[config.mk]
export PLATFORM = ihp-sg13g2
export DESIGN_NAME = dec_digit_serializer_flat
export DESIGN_NICKNAME = d
export VERILOG_FILES = /design/src/rtl/dec_digit_serializer_if.sv /design/src/rtl/dec_digit_serializer.sv /design/src/flat_wrapper.sv
export SDC_FILE = /design/constraint.sdc
export NUM_CORES = 1
export LEC_CHECK = 0
export ABC_AREA = 1
export BUFFER_PORTS_ARGS = -buffer_cell sg13g2_buf_2
export CAP_MARGIN = 20
export CORE_AREA = 35 35 98 101
export CTS_CLUSTER_DIAMETER = 150
export DETAILED_ROUTE_END_ITERATION = 8
export DIE_AREA = 0 0 133 136
export PLACE_DENSITY = 0.78
export RECOVER_POWER = 100
export SYNTH_ARGS = -nofsm -noshare
export SYNTH_HDL_FRONTEND = slang
export SYNTH_SLANG_ARGS = --single-unit
[constraint.sdc]
create_clock -name clk -period 1.78 [get_ports clk]
set_input_delay 0.089 -clock clk [delete_from_list [all_inputs] [get_ports clk]]
set_output_delay 0.089 -clock clk [all_outputs]
set_load 0.005 [all_outputs]
[src/rtl/dec_digit_serializer_if.sv]
// Digit-in / ASCII-out bundle for the decimal serializer.
// slave = serializer side, master = driver/sink side.
interface dec_digit_serializer_if;
  logic [3:0] i_digit;
  logic       i_digit_rd;
  logic       i_conv_rd;
  logic [7:0] o_char;
  logic       o_char_stb;
  logic       i_char_rdy;
  logic       o_busy;
  logic       o_done;
  logic       o_err;

  modport slave (
    input  i_digit,
    input  i_digit_rd,
    input  i_conv_rd,
    input  i_char_rdy,
    output o_char,
    output o_char_stb,
    output o_busy,
    output o_done,
    output o_err
  );

  modport master (
    output i_digit,
    output i_digit_rd,
    output i_conv_rd,
    output i_char_rdy,
    input  o_char,
    input  o_char_stb,
    input  o_busy,
    input  o_done,
    input  o_err
  );
endinterface

[src/rtl/dec_digit_serializer.sv]
// Collects LSB-first BCD digits into a LIFO and replays
// them MSB-first as ASCII bytes, plus optional terminator.
module dec_digit_serializer #(
  parameter int         DEPTH     = 3,
  parameter bit         TERM_EN   = 1'b1,
  parameter logic [7:0] TERM_CHAR = 8'h0A
) (
  input logic clk,
  input logic rst,
  dec_digit_serializer_if.slave bus
);

  localparam int CW = $clog2(DEPTH + 1);
  localparam logic [CW-1:0] ONE  = CW'(1);
  localparam logic [CW-1:0] FULL = CW'(DEPTH);

  typedef enum logic [1:0] {
    COLLECT,
    EMIT,
    TERM,
    DONE
  } state_t;

  state_t        state;
  state_t        state_nx;
  logic [CW-1:0] count;
  logic [CW-1:0] top;
  logic [3:0]    stack [DEPTH];
  logic [3:0]    cur;
  logic          cur_bad;
  logic          err;

  assign top     = count - ONE;
  assign cur     = stack[top];
  assign cur_bad = cur > 4'd9;
  assign bus.o_err = err;

  // State register
  always_ff @(posedge clk) begin
    if (rst) state <= COLLECT;
    else     state <= state_nx;
  end

  // Next state and byte-stream outputs
  always_comb begin
    state_nx       = state;
    bus.o_char     = 8'h00;
    bus.o_char_stb = 1'b0;
    bus.o_busy     = 1'b0;
    bus.o_done     = 1'b0;
    unique case (state)
      COLLECT: begin
        if (bus.i_conv_rd && !bus.i_digit_rd
            && count != '0)
          state_nx = EMIT;
      end
      EMIT: begin
        bus.o_char_stb = 1'b1;
        bus.o_busy     = 1'b1;
        bus.o_char     = cur_bad ? 8'h3F
                       : 8'h30 + {4'h0, cur};
        if (bus.i_char_rdy && count == ONE)
          state_nx = TERM_EN ? TERM : DONE;
      end
      TERM: begin
        bus.o_char_stb = 1'b1;
        bus.o_busy     = 1'b1;
        bus.o_char     = TERM_CHAR;
        if (bus.i_char_rdy) state_nx = DONE;
      end
      DONE: begin
        bus.o_done = 1'b1;
        state_nx   = COLLECT;
      end
      default: state_nx = COLLECT;
    endcase
  end

  // Digit stack, count and sticky error flag
  always_ff @(posedge clk) begin
    if (rst) begin
      count <= '0;
      err   <= 1'b0;
    end else begin
      unique case (state)
        COLLECT: begin
          if (bus.i_digit_rd) begin
            if (count != FULL) begin
              stack[count] <= bus.i_digit;
              count        <= count + ONE;
            end else begin
              err <= 1'b1;
            end
          end
        end
        EMIT: begin
          if (cur_bad || bus.i_digit_rd) err <= 1'b1;
          if (bus.i_char_rdy) count <= count - ONE;
        end
        TERM: begin
          if (bus.i_digit_rd) err <= 1'b1;
        end
        DONE: begin
          count <= '0;
          if (bus.i_digit_rd) err <= 1'b1;
        end
        default: count <= '0;
      endcase
    end
  end

endmodule

[src/flat_wrapper.sv]
// flat-port wrapper written by rule: the top's interface ports become plain ports
module dec_digit_serializer_flat 
#(
  parameter int         DEPTH     = 3,
  parameter bit         TERM_EN   = 1'b1,
  parameter logic [7:0] TERM_CHAR = 8'h0A
)
  (clk, rst, bus_i_digit, bus_i_digit_rd, bus_i_conv_rd, bus_i_char_rdy, bus_o_char, bus_o_char_stb, bus_o_busy, bus_o_done, bus_o_err);
  dec_digit_serializer_if bus_i ();
  input logic clk;
  input logic rst;
  input wire logic [$bits(bus_i.i_digit)-1:0] bus_i_digit;
  input wire logic [$bits(bus_i.i_digit_rd)-1:0] bus_i_digit_rd;
  input wire logic [$bits(bus_i.i_conv_rd)-1:0] bus_i_conv_rd;
  input wire logic [$bits(bus_i.i_char_rdy)-1:0] bus_i_char_rdy;
  output wire logic [$bits(bus_i.o_char)-1:0] bus_o_char;
  output wire logic [$bits(bus_i.o_char_stb)-1:0] bus_o_char_stb;
  output wire logic [$bits(bus_i.o_busy)-1:0] bus_o_busy;
  output wire logic [$bits(bus_i.o_done)-1:0] bus_o_done;
  output wire logic [$bits(bus_i.o_err)-1:0] bus_o_err;
  assign bus_i.i_digit = bus_i_digit;
  assign bus_i.i_digit_rd = bus_i_digit_rd;
  assign bus_i.i_conv_rd = bus_i_conv_rd;
  assign bus_i.i_char_rdy = bus_i_char_rdy;
  assign bus_o_char = bus_i.o_char;
  assign bus_o_char_stb = bus_i.o_char_stb;
  assign bus_o_busy = bus_i.o_busy;
  assign bus_o_done = bus_i.o_done;
  assign bus_o_err = bus_i.o_err;
  dec_digit_serializer #(.DEPTH(DEPTH), .TERM_EN(TERM_EN), .TERM_CHAR(TERM_CHAR)) u_core (.clk(clk), .rst(rst), .bus(bus_i));
endmodule
==> results of run 1 <==
==> sequential cells by signal, indices dropped and copies added (netlist names) <==
name              count
u_core.bus.o_err      1
u_core.count          2
u_core.state          2
u_core.stack         12
==> cell type report <==
cell class	count	area, um^2
clock buffers	5	45.4
clock inverters	3	16.3
fillers	247	1780
inverters	14	99.8
multi-input cells	85	740
flip-flops and latches	17	833
tie cells	19	138
repair buffers	18	147
==> routing by layer <==
metal | wire length (um) | part of all wire, % | vias to the layer above | global-route usage (%)
Metal3 | 1780 | 52 | 4 | 5.06
Metal4 | 30 | 0.87 | 0 | 0
Metal5 | 0 | 0 | - | 0
Metal2 | 1630 | 47 | 359 | 6.36
Metal1 | - | - | 461 | -
==> kinds of logic after synthesis <==
family,after synthesis
AO/OA/AOI/OAI,28
flip-flops,17
buffers and inverters,18
AND/OR/NAND/NOR,55
other,2
XOR/XNOR,2
==> critical path: cells and delay by family, from the launching register on <==
family                 cells  cell delay [ns]
and+or+nand+nor            6             0.58
AOI/OAI and AO/OA          1             0.08
DFF                        1             0.32
buffers and inverters      2             0.16
==> stage by stage <==
stage / power [W] / instances / setup WS, ns / hold WS [ns]
6_report: 0.00108 / 161 / 0.367 / 0.0387
4_1_cts: 0.00110 / 161 / 0.404 / 0.0288
3_5_place_dp: 0.000949 / 153 / 0.646 / 0.244
2_1_floorplan: 0.000881 / 139 / 0.821 / 0.142
5_1_grt: 0.00114 / 161 / 0.195 / 0.0119
3_3_place_gp: 0.000940 / 153 / 0.663 / 0.242
==> how the worst max path moves through the flow <==
stage	cells past startpoint	startpoint	to	slack, ns
final	9	u_core.count[0]	bus_o_char[2]	0.37
after global routing	7	u_core.state[0]	bus_o_char[2]	0.19
after CTS	7	u_core.count[0]	bus_o_char[1]	0.40
after detailed placement	7	u_core.count[0]	bus_o_char[1]	0.65
after global placement	7	u_core.count[0]	bus_o_char[1]	0.66
after floorplan	8	u_core.count[0]	u_core.bus.o_err	0.82
==> power groups by stage <==
stage	registers (W)	logic (W)	clock network [W]
5_1_grt	0.000743	0.000226	0.000170
2_1_floorplan	0.000727	0.000154	0
3_5_place_dp	0.000744	0.000205	0
3_3_place_gp	0.000742	0.000198	0
4_1_cts	0.000736	0.000207	0.000155
6_report	0.000734	0.000195	0.000147
==> cells in the final DEF, fill, tap and decap left out <==
cell type,n
sg13g2_a22oi_1,2
sg13g2_xnor2_1,1
sg13g2_nor2_1,6
sg13g2_nand2_1,31
sg13g2_nand2b_2,1
sg13g2_buf_1,9
sg13g2_nor2_2,4
sg13g2_tielo,2
sg13g2_nand3_1,6
sg13g2_o21ai_1,19
sg13g2_and3_1,1
sg13g2_buf_2,14
sg13g2_a21oi_1,7
sg13g2_inv_1,14
sg13g2_tiehi,17
sg13g2_nand2b_1,1
sg13g2_nand2_2,3
sg13g2_nor2b_1,2
sg13g2_xor2_1,1
sg13g2_dfrbpq_1,17
sg13g2_inv_4,2
sg13g2_inv_8,1
==> flow_results.org, run 1 <==
** Pwr
- Leak Pwr :: between 100 and 150 nW
- Sequential share of power :: around two thirds
- Power dissipated by switching net loads :: 0.000248 W
- Ratio of total power to cell area :: 532 nW/um^2
- In this run switching power makes up ~23% of total power.
- In this run, the clock network consumes a little over an eighth of the power.
- The internal portion of the total power is 0.000827 W.
- The worst-case IR drop observed on VDD is approximately 3.3 mV.
- Combinational group share of total power :: between 10% and 20%

** Synth
- Most common cell in the synthesized netlist :: sg13g2_nand2_1
- Share of the yosys chip area belonging to registers :: a little under half
- Commonest cells post-synth :: sg13g2_nand2_1 (28), sg13g2_o21ai_1 (19), sg13g2_dfrbpq_1 (17)
- Dominant synthesized flop cell :: sg13g2_dfrbpq_1
- Largest area contributor in the synthesized netlist :: sg13g2_dfrbpq_1
- The synthesized netlist occupies a cell area of between 1500 and 2000 um^2.
- The synthesized netlist devotes between 1.5 and 2% of its cell area to XOR and XNOR gates.
- Yosys attributes the largest share of cell area to sg13g2_dfrbpq_1 (48%), sg13g2_nand2_1 (12%), sg13g2_o21ai_1 (9.9%).
- Summing the areas of all compound-gate instances in the mapped netlist gives 14.8% of the synthesized area.
- Syn. warnings :: 1
- Synthesis handed over a netlist of 122 instances.
- Summed over its instances, the top area cell type makes up between 40% and 50% of the synthesized netlist area.
- A synthesized cell averages 14.3 um^2.
- The number of different library cells used by synthesis comes to 20.
- After synthesis, the largest family of logic cells by area is simple AND/OR/NAND/NOR gates.
- The synthesized design contains 17 register bits.
- Multiplexer share of the synthesized area :: 0%
- Post-synthesis simple-gate area fraction :: 27.6%

** CTS
- Root Buffer Master :: sg13g2_buf_2
- The clock passes through at most 2 buffers.
- Setup Buffers After CTS :: 0
- Maximum level of the CTS H-tree :: 2
- TritonCTS built the clock tree.
- After clock tree synthesis, the clock-pin slew on the worst setup and hold paths is 0.06 ns.
- Worst skew pair latency :: between 0.15 and 0.2 ns
- In this run, CTS created clock tree buffers numbering 5.
- Number of gates resized after cts :: 0
- In this run, post-CTS hold repair placed 0 buffers.
- CTS saw 17 sinks.

** STA
- Setup violation total in the final timing report :: 0
- Dividing the final minimum period by the clock period gives slightly below 80%.
- Fmax achieved :: slightly above 700 MHz
- The final hold violation count was 0.
- The worst path in the final design needs a cycle of between 1 and 1.5 ns, including I/O delays and setup.
- Setup repair after global routing missed its margin :: no
- Setup tns final :: 0 ns
- For the pin with the worst max-slew slack, the measured transition is 0.304 ns.
- Headroom to the max-slew limit came out at about 88%.
- The number of pins with negative max-slew slack in the final report was 0.
- The max-fanout violation count came to 0.
- Across the routed clock network, the largest skew measured is roughly 0.0051 ns.

** Worst hold path
- The tightest min-delay check is of the primary input to register type.
- Worst hold path endpoint :: u_core.state[0]
- Min-Delay Startpoint :: rst
- The worst hold path passes through 2 cells.

** Global routing
- The number of antenna violations at the first check in global routing is 0.
- Global routing used roughly 2.8% of the available tracks.
- Total congestion overflow after global routing :: 0
- The via count of the first global-routing pass was 898.
- Largest net degree at the start of global routing :: 9
- First-pass GRT wire length :: 5540 um

** Route
- The count of nets left with antenna violations once routing finished came out at 0.
- Number of iterations in the first detailed-routing pass :: 4
- Using the TritonRoute via totals, the vias-per-cell ratio works out to 5.12.
- Routed len/inst :: 21.4 um
- Routed vias :: around 820
- After the first detailed-routing iteration, the DRC count stood at 18.
- Wires add up to 3450 um.
- Post-detailed-route DRC marker count :: 0

** Finish
- Proportion of layout cells with a drive suffix above 1 :: ~16%
- Post-layout net count :: about 170
- Cells fill between 50 and 60% of the core in the end.
- From synthesis to final layout, the design area changed by 15.8%.
- The number of antenna diodes in the final layout is 0.
- Final std cell area, no fill :: 2020 um^2

** Critical path
- Measured in cells, the most critical reg-to-reg path has a length of 10.
- Max FO, Critical Path :: 6
- Crit-path max cell delay :: 0.32 ns
- Reg-to-reg setup timing slack :: ~0.53 ns
- STA classifies the critical path endpoint as a primary output.
- Startpoint Class :: register
- In this run the critical register-to-register path is captured at u_core.bus.o_err.
- In this run the critical register-to-register path is launched from u_core.count[0].
- Most common cell on crit path :: sg13g2_nand2_1
- STA puts the critical path data arrival time at about 1.3 ns.
- Worst path cell trace :: inv_8 > nor2_1 > nand2_1 > nand2_1 > nand2_2 > nand2_2 > nand2_1 > o21ai_1 > buf_1
- Critical path data required time :: ~1.7 ns
- Category of the critical setup timing path :: register to primary output
- For this design, the slowest cell found on the critical path is sg13g2_dfrbpq_1.

** Floorplan
- The floorplan step defined a die boundary enclosing between 15000 and 20000 um^2.
- In this run the count of I/O pins placed on the die edge is 21.
- Well-tap cell count :: 0
- Initial Utilization :: 45.8%
- Total number of placement rows :: 16
- Die Y-Extent :: roughly 140 um
- Core Region :: about 3800 um^2
- Measured along the x axis, the die boundary spans around 130 um.

** Status
- The run finished with clean final reports.

** Flow run
- Max-cap violations :: 0

** Placed design
- The count of buffers added on input and output ports is 18.
- The HPWL after detailed placement is approximately 2900 um.
- At the end of routability-driven placement, the weighted congestion stood at 0.518.
- Area of placed instances :: between 2000 and 2500 um^2
No activity file was read; power rests on OpenSTA's default activity.
==> inputs of run 2 (changes only) <==
==> constraint.sdc (replaced) <==
create_clock -name clk -period 1.43 [get_ports clk]
set_input_delay 0.0715 -clock clk [delete_from_list [all_inputs] [get_ports clk]]
set_output_delay 0.0715 -clock clk [all_outputs]
set_load 0.005 [all_outputs]
==> flow_results.org, run 2 (synthesis results as in run 1) <==
** Status
- Result of the run: complete, no violations (unchanged).

** STA
- Setup violation total in the final timing report :: 0 (unchanged)
- The max-fanout violation count came to 0 (unchanged).
- The final hold violation count is 0 (unchanged).
- Setup repair after global routing missed its margin :: no (unchanged)
- Shortest period the worst path allows :: approximately 1.3 ns
- The number of pins with negative max-slew slack in the final report came to 0 (unchanged).
- Max Clock Skew :: 0.00340 ns (was 0.00510 ns)
- Dividing the final minimum period by the clock period gives roughly nine tenths.
- Fmax achieved :: between 700 and 800 MHz
- The transition time of the tightest slew-check pin is 0.248 ns (was 0.304 ns).
- The final-layout setup total negative slack is 0 ns (unchanged).
- Worst rel slew slack :: 90.1% (was 87.9%)
- Hold Slack :: 0.0846 ns (was 0.0387 ns)

** Placed design
- Placed wire-length estimate :: 2910 um (was 2900 um)
- The final weighted congestion in routability-driven placement is 0.529 (was 0.518).
- Port buffer count :: 18 (unchanged)
- Area of placed instances :: 2000 um^2 (unchanged)

** Floorplan
- The die width is 133 um (unchanged).
- Well-tap cell count :: 0 (unchanged)
- The number of top-level pins was 21 (unchanged).
- Die Y-Extent :: 136 um (unchanged)
- The area of the placeable core came to 3800 um^2 (unchanged).
- Initial Utilization :: 45.8% (unchanged)
- The floorplan die area is 18100 um^2 (unchanged).
- Total number of placement rows :: 16 (unchanged)

** Finish
- The final instance area was 2040 um^2 (was 2020 um^2).
- Total of fill cells in the finished design :: 236 (was 247)
- Commonest cells after routing, fill and taps aside :: sg13g2_nand2_1 (30), sg13g2_o21ai_1 (19), sg13g2_dfrbpq_1 (17), sg13g2_tiehi (17) (was sg13g2_nand2_1 (31), sg13g2_o21ai_1 (19), sg13g2_dfrbpq_1 (17), sg13g2_tiehi (17))
- Post-layout net count :: 170 (was 169)
- Area overhead of the layout relative to synthesis :: 17.1% (was 15.8%)
- Proportion of layout cells with a drive suffix above 1 :: 16.7% (was 15.5%)
- Flip-flop count of the largest register, all copies and words added :: 12 (unchanged)
- Diode count :: 0 (unchanged)
- The commonest non-fill, non-tap cell in the layout was sg13g2_nand2_1 (unchanged).
- Most flops, register :: u_core.stack (unchanged)
- Top Registers :: u_core.stack x12, u_core.count x2, u_core.state x2 (unchanged)

** Global routing
- Largest net degree at the start of global routing :: 9 (unchanged)
- Via count of the first global-routing pass :: 907 (was 898)
- The overall routing resource usage came to 2.83% (was 2.82%).
- The wire length of the first global-routing pass was 5520 um (was 5540 um).
- Antenna violations before repair :: 0 (unchanged)
- The global-route congestion overflow total is 0 (unchanged).

** Critical path
- Startpoint Class :: register (unchanged)
- The arrival time of data at the critical path endpoint came to 1.20 ns (was 1.32 ns).
- The logic depth of the worst register-to-register path is 6 (was 10).
- The maximum fanout along the worst path was 6 (unchanged).
- Category of the critical setup timing path :: register to primary output (unchanged)
- Critical path data required time :: 1.36 ns (was 1.69 ns)
- Kind of end point of the critical path :: primary output (unchanged)

** CTS
- Clock slew seen by the registers of the worst setup and hold paths :: 0.06 ns (about the same)
- Deepest clock path buffer count :: 2 (unchanged)
- Maximum level of the CTS H-tree :: 2 (unchanged)
- The number of buffers added for setup after CTS came to 0 (unchanged).
- The number of buffers added by the clock tree synthesis step came to 5 (unchanged).
- The source-to-sink clock delay at the later pin of the worst-skew pair is 0.19 ns (about the same).
- Root Buffer Master :: sg13g2_buf_2 (unchanged)
- Number of clock sinks :: 17 (unchanged)
- The CTS tree is built (unchanged).

** Route
- Routed len/inst :: 21.9 um (was 21.4 um)
- Routed Antenna Nets :: 0 (unchanged)
- The post-route DRC violation count is 0 (unchanged).
- The iteration-0 DRC count of the detailed router came to 50 (was 18).
- Overall routed net length :: 3550 um (was 3450 um)
- The first-pass detailed-route iteration total came to 4 (unchanged).
- The vias after detailed routing was 846 (was 824).
- Via density :: 5.22 (was 5.12)

** Pwr
- The worst ir drop on vdd is 10.3 mV (was 3.30 mV).
- The leakage component of the power is 115 nW (about the same).
- Ratio of total power to cell area :: 660 nW/um^2 (was 532 nW/um^2)

** Worst hold path
- Depth of the worst hold-timing path :: 3 (was 2)
- The type of the tightest min-delay check was primary input to register (unchanged).

** Flow run
- Max-cap violations :: 0 (unchanged)
-- run 2: cell types whose count changed in the layout (fill, tap and decap cells not counted), sizes merged --
| cell | delta |
|---|---|
| dlygate4sd3 | +1 |
-- run 2: worst max-delay path, stage by stage (launching register included) --
cell and delay [ns]:
sg13g2_dfrbpq_1 0.32, sg13g2_xor2_1 0.24, sg13g2_nor2b_1 0.10, sg13g2_nor2_2 0.05, sg13g2_nand2_1 0.07, sg13g2_nand2_2 0.06
sg13g2_nand3_1 0.07, sg13g2_buf_1 0.09
-- run 2: through the flow --
step | std cells | utilization [%] | setup WS, ns | total power [W]
finish | 162 | 53.7 | 0.162 | 0.00135
global route | 162 | 53.7 | 0.0417 | 0.00142
CTS | 161 | 54.2 | 0.137 | 0.00137
detailed placement | 153 | 52.6 | 0.362 | 0.00118
global placement | 153 | 52.6 | 0.331 | 0.00117
floorplan | 139 | - | 0.471 | 0.00110
-- run 2: power by group --
group	total [W]	internal, W	switching [W]
sequential	0.000915	0.000849	0.0000662
clock	0.000184	0.0000756	0.000109
combinational	0.000247	0.000105	0.000141
total	0.00135	0.00103	0.000316
-- run 2: cell type report --
type	count	area (um^2)	area share (%)
clock inverter	3	16.3	0.800
timing repair buffer	19	163	8.00
inverter	14	99.8	4.89
sequential	17	833	40.8
tie	19	138	6.76
clock buffer	5	45.4	2.22
multi-input combinational	85	746	36.5
-- run 2: timing repair --
| action | CTS | global route |
|---|---|---|
| hold buffers | 0 | 1 |
| gates resized for setup | 0 | 0 |
| hold endpoints to repair | 0 | 1 |
-- run 2: layer usage --
| layer | GRT usage, % | wire (um) |
|---|---|---|
| Metal2 | 6.16 | 1700 |
| Metal3 | 5.24 | 1780 |
| Metal4 | 0 | 68 |
| Metal5 | 0 | 0 |
-- run 2: worst paths after layout --
path | startpoint | endpoint | slack (ns)
worst min-delay path | bus_i_digit[3] | u_core.stack[0][3] | 0.08
worst max-delay path | u_core.count[0] | bus_o_char[1] | 0.16
worst min register to register | u_core.bus.o_err | u_core.bus.o_err | 0.30
worst max register to register | u_core.state[1] | u_core.stack[0][2] | 0.25
==> inputs of run 3 (changes only) <==
--- a/config.mk
+++ b/config.mk
@@ -5,14 +5,14 @@
 export SDC_FILE = /design/constraint.sdc
 export NUM_CORES = 1
 export LEC_CHECK = 0
-export ABC_AREA = 1
+export ABC_AREA = 0
 export BUFFER_PORTS_ARGS = -buffer_cell sg13g2_buf_2
 export CAP_MARGIN = 20
 export CORE_AREA = 35 35 98 101
 export CTS_CLUSTER_DIAMETER = 150
 export DETAILED_ROUTE_END_ITERATION = 8
 export DIE_AREA = 0 0 133 136
-export PLACE_DENSITY = 0.78
+export PLACE_DENSITY = 0.83
 export RECOVER_POWER = 100
 export SYNTH_ARGS = -nofsm -noshare
 export SYNTH_HDL_FRONTEND = slang
==> constraint.sdc (replaced) <==
create_clock -name clk -period 1 [get_ports clk]
set_input_delay 0.05 -clock clk [delete_from_list [all_inputs] [get_ports clk]]
set_output_delay 0.05 -clock clk [all_outputs]
set_load 0.005 [all_outputs]
==> flow_results.org, run 3 <==
** Synth
- The synthesized area per cell is 17.9 um^2 (was 14.3 um^2).
- Post-synth design cell area :: 1810 um^2 (was 1740 um^2)
- The post-synthesis cell type with the largest combined area was sg13g2_dfrbpq_1 (unchanged).
- Post-synthesis share of cell area spent on xor and xnor gates :: 0% (was 1.67%)
- Commonest cells post-synth :: sg13g2_mux2_1 (22), sg13g2_dfrbpq_1 (17), sg13g2_o21ai_1 (8) (was sg13g2_nand2_1 (28), sg13g2_o21ai_1 (19), sg13g2_dfrbpq_1 (17))
- The sequential cell area fraction in the yosys report is 45.9% (was 47.8%).
- The cell count after synthesis was 101 (was 122).
- The total number of yosys warnings is 1 (unchanged).
- Most common cell in the synthesized netlist :: sg13g2_mux2_1 (was sg13g2_nand2_1)
- Number of storage elements in the synthesis netlist :: 17 (unchanged)
- Top cells by area, synth :: sg13g2_dfrbpq_1 (46%), sg13g2_mux2_1 (22%), sg13g2_o21ai_1 (4.0%) (was sg13g2_dfrbpq_1 (48%), sg13g2_nand2_1 (12%), sg13g2_o21ai_1 (9.9%))
- Post-synthesis simple-gate area fraction :: 14.6% (was 27.6%)
- Largest family of logic cells by synthesized area :: multiplexers (was simple AND/OR/NAND/NOR gates)
- The synthesized-area fraction occupied by ao, oa, aoi and oai cells is 11.1% (was 14.8%).
- The count of distinct cell types in the synthesized netlist came to 25 (was 20).
- Area fraction of the dominant cell type after synthesis :: 45.9% (was 47.8%)
- The most instantiated flip-flop cell in the synthesis netlist is sg13g2_dfrbpq_1 (unchanged).
- The multiplexer share of the synthesized area is 22.0% (was 0%).

** Worst hold path
- Worst min path class :: primary input to register (unchanged)
- The depth of the worst hold-timing path is 2 (was 3).

** Floorplan
- Area enclosed by the die boundary :: 18100 um^2 (unchanged)
- The well-tap cell count came to 0 (unchanged).
- The initial cell density of the core came to 47.7% (was 45.8%).
- Total number of placement rows :: 16 (unchanged)
- Core Region :: 3800 um^2 (unchanged)
- I/O pin total :: 21 (unchanged)
- Die Y-Extent :: 136 um (unchanged)
- The die width is 133 um (unchanged).

** STA
- The worst path setup slack after routing is -0.142 ns (was 0.162 ns).
- Pin slew with the least headroom to its limit :: 0.144 ns (was 0.248 ns)
- The clock skew was 0.00955 ns (was 0.00340 ns).
- The number of pins with negative max-slew slack in the final report is 0 (unchanged).
- Setup repair after global routing missed its margin :: yes (was no)
- For this run, the top clock speed supported by timing is just under 900 MHz.
- Worst rel slew slack :: 94.3% (was 90.1%)
- Number of max-fanout violations in the final report :: 0 (unchanged)
- Final worst path period share :: 114%
- The setup-violating endpoint count in the final report was 4 (was 0).
- The final hold violation count is 0 (unchanged).
- For the finished layout, the period the worst path requires is 1.14 ns.

** Flow run
- Max-cap violations :: 0 (unchanged)

** Placed design
- The worst setup slack after placement came to 0.0464 ns (was 0.362 ns).
- Final weighted congestion in routability-driven placement :: 0.472 (was 0.529)
- The count of port buffers added during placement came to 18 (unchanged).
- Area of placed instances :: 2150 um^2 (was 2000 um^2)
- The HPWL reported at the end of detailed placement came to 2940 um (was 2910 um).

** Critical path
- Category of the critical setup timing path :: register to primary output (unchanged)
- The arrival time of data at the critical path endpoint was 1.09 ns (was 1.20 ns).
- Kind of end point of the critical path :: primary output (unchanged)
- Max FO, Critical Path :: 4 (was 6)
- Startpoint Class :: register (unchanged)
- Critical path data required time :: 0.95 ns (was 1.36 ns)
- Reg2reg path depth :: 7 (was 6)

** CTS
- The clock-pin slew of the registers on the worst-case setup and hold paths was 0.06 ns (about the same).
- Deepest clock path buffer count :: 2 (unchanged)
- Maximum level of the CTS H-tree :: 2 (unchanged)
- Number of buffers created by CTS :: 5 (unchanged)
- Worst skew pair latency :: 0.20 ns (was 0.19 ns)
- Number of clock sinks :: 17 (unchanged)
- Root Buffer Master :: sg13g2_buf_2 (unchanged)
- The CTS tree is built (unchanged).

** Finish
- The final instance area came to 2280 um^2 (was 2040 um^2).
- Commonest cells after routing, fill and taps aside :: sg13g2_buf_2 (21), sg13g2_mux2_1 (19), sg13g2_tiehi (17), sg13g2_dfrbpq_1 (16), sg13g2_buf_1 (14) (was sg13g2_nand2_1 (30), sg13g2_o21ai_1 (19), sg13g2_dfrbpq_1 (17), sg13g2_tiehi (17))
- Diode count :: 0 (unchanged)
- Area overhead of the layout relative to synthesis :: 26.0% (was 17.1%)
- The post-layout net count was 163 (was 170).
- The layout cell share with drive strength beyond 1 is 20.0% (was 16.7%).
- Top Registers: u_core.stack x12, u_core.count x2, u_core.state x2 (unchanged).
- Leading cell type in the layout, fill and taps excluded :: sg13g2_buf_2 (was sg13g2_nand2_1)
- The flip-flop count of the largest register after layout was 12 (unchanged).
- The register with the highest flop count was u_core.stack (unchanged).

** Pwr
- The leakage component of the power is 106 nW (was 115 nW).
- The worst ir drop on vdd came to 5.08 mV (was 10.3 mV).
- Ratio of total power to cell area :: 975 nW/um^2 (was 660 nW/um^2)

** Route
- The vias after detailed routing is 837 (was 846).
- Post-detailed-route DRC marker count :: 0 (unchanged)
- The number of nets with antenna violations after detailed routing came to 0 (unchanged).
- Via density :: 5.40 (was 5.22)
- The mean routed wirelength per cell came to 24.7 um (was 21.9 um).
- Overall routed net length :: 3820 um (was 3550 um)
- Number of DRC violations after detailed-routing iteration 0 :: 49 (was 50)
- Number of iterations in the first detailed-routing pass :: 2 (was 4)

** Global routing
- The number of antenna violations at the first check in global routing is 0 (unchanged).
- Total congestion overflow after global routing :: 0 (unchanged)
- Total routing usage reported by global routing :: 2.93% (was 2.83%)
- The largest net degree at the start of global routing is 8 (was 9).
- First-pass GRT wire length :: 5640 um (was 5520 um)
- Via count of the first global-routing pass :: 839 (was 907)

** Status
- Result of the run: complete, but fails checks (was complete, no violations).
- Violations in the final reports :: negative setup slack
## run 3: cell types whose count changed after synthesis, moves of 3 or more
cell,delta
sg13g2_nor2_2,-6
sg13g2_nand2_1,-26
sg13g2_nand2_2,-6
sg13g2_inv_1,-5
sg13g2_nand3_1,-3
sg13g2_nand2b_1,+6
sg13g2_o21ai_1,-11
sg13g2_mux2_1,+22
sg13g2_nand3b_1,+3
sg13g2_a21o_1,+3
## run 3: per-stage QoR
| stage | cells | power (W) | hold slack (ns) | TNS (ns) | util, % |
|---|---|---|---|---|---|
| after floorplan | 118 | 0.00174 | 0.103 | 0 | - |
| final | 155 | 0.00223 | 0.0191 | -0.402 | 60.1 |
| after CTS | 153 | 0.00222 | 0.00258 | -0.397 | 59.5 |
| after global placement | 141 | 0.00188 | 0.219 | 0 | 56.6 |
| after global routing | 155 | 0.00235 | 0.00657 | -0.893 | 60.1 |
| after detailed placement | 141 | 0.00190 | 0.217 | 0 | 56.6 |
## run 3: worst paths after layout
kind / start / to / slack (ns)
min: rst / u_core.count[1] / 0.02
min reg2reg: u_core.stack[0][2] / u_core.stack[0][2] / 0.33
max reg2reg: u_core.count[1] / u_core.count[1] / 0.01
max: u_core.count[1] / bus_o_char[0] / -0.14
## run 3: final cells by class
class                   count  area (um^2)
fillers                   213         1520
repair buffers             36          356
clock buffers               5         45.4
inverters                   6         32.7
clock inverters             3         16.3
flip-flops and latches     17          835
tie cells                  19          138
multi-input cells          69          862
## run 3: worst max-delay path, cell delays in order (launching register included)
cell,delay [ns]
sg13g2_dfrbpq_2,0.22
sg13g2_buf_8,0.08
sg13g2_mux2_1,0.16
sg13g2_mux2_2,0.16
sg13g2_o21ai_1,0.11
sg13g2_a21oi_1,0.08
sg13g2_buf_2,0.09
## run 3: repair_timing
item | in CTS | in global routing
pin swaps | 2 | 1
setup endpoints to repair | 4 | 11
endpoints found under the hold margin | 0 | 2
setup buffers | 4 | 0
hold buffers | 0 | 2
resized for setup | 4 | 6
## run 3: logic make-up (layout without fill, tap and decap cells)
kind of cell | Yosys count | in the layout
compound gates | 20 | 20
buf+inv | 13 | 50
flops | 17 | 17
mux | 22 | 22
other cells | 2 | 19
simple gates | 27 | 27
## run 3: layer usage
layer | global-route usage [%] | vias to the layer above | routed length, um
Metal5 | 0 | - | 0
Metal3 | 4.65 | 8 | 1590
Metal2 | 7.38 | 379 | 2200
Metal4 | 0 | 0 | 26
Metal1 | - | 450 | -
## run 3: report_power, final
part / switching [W] / internal [W]
combinational: 0.000260 / 0.000382
sequential: 0.0000975 / 0.00122
clock: 0.000159 / 0.000108
total: 0.000517 / 0.00171
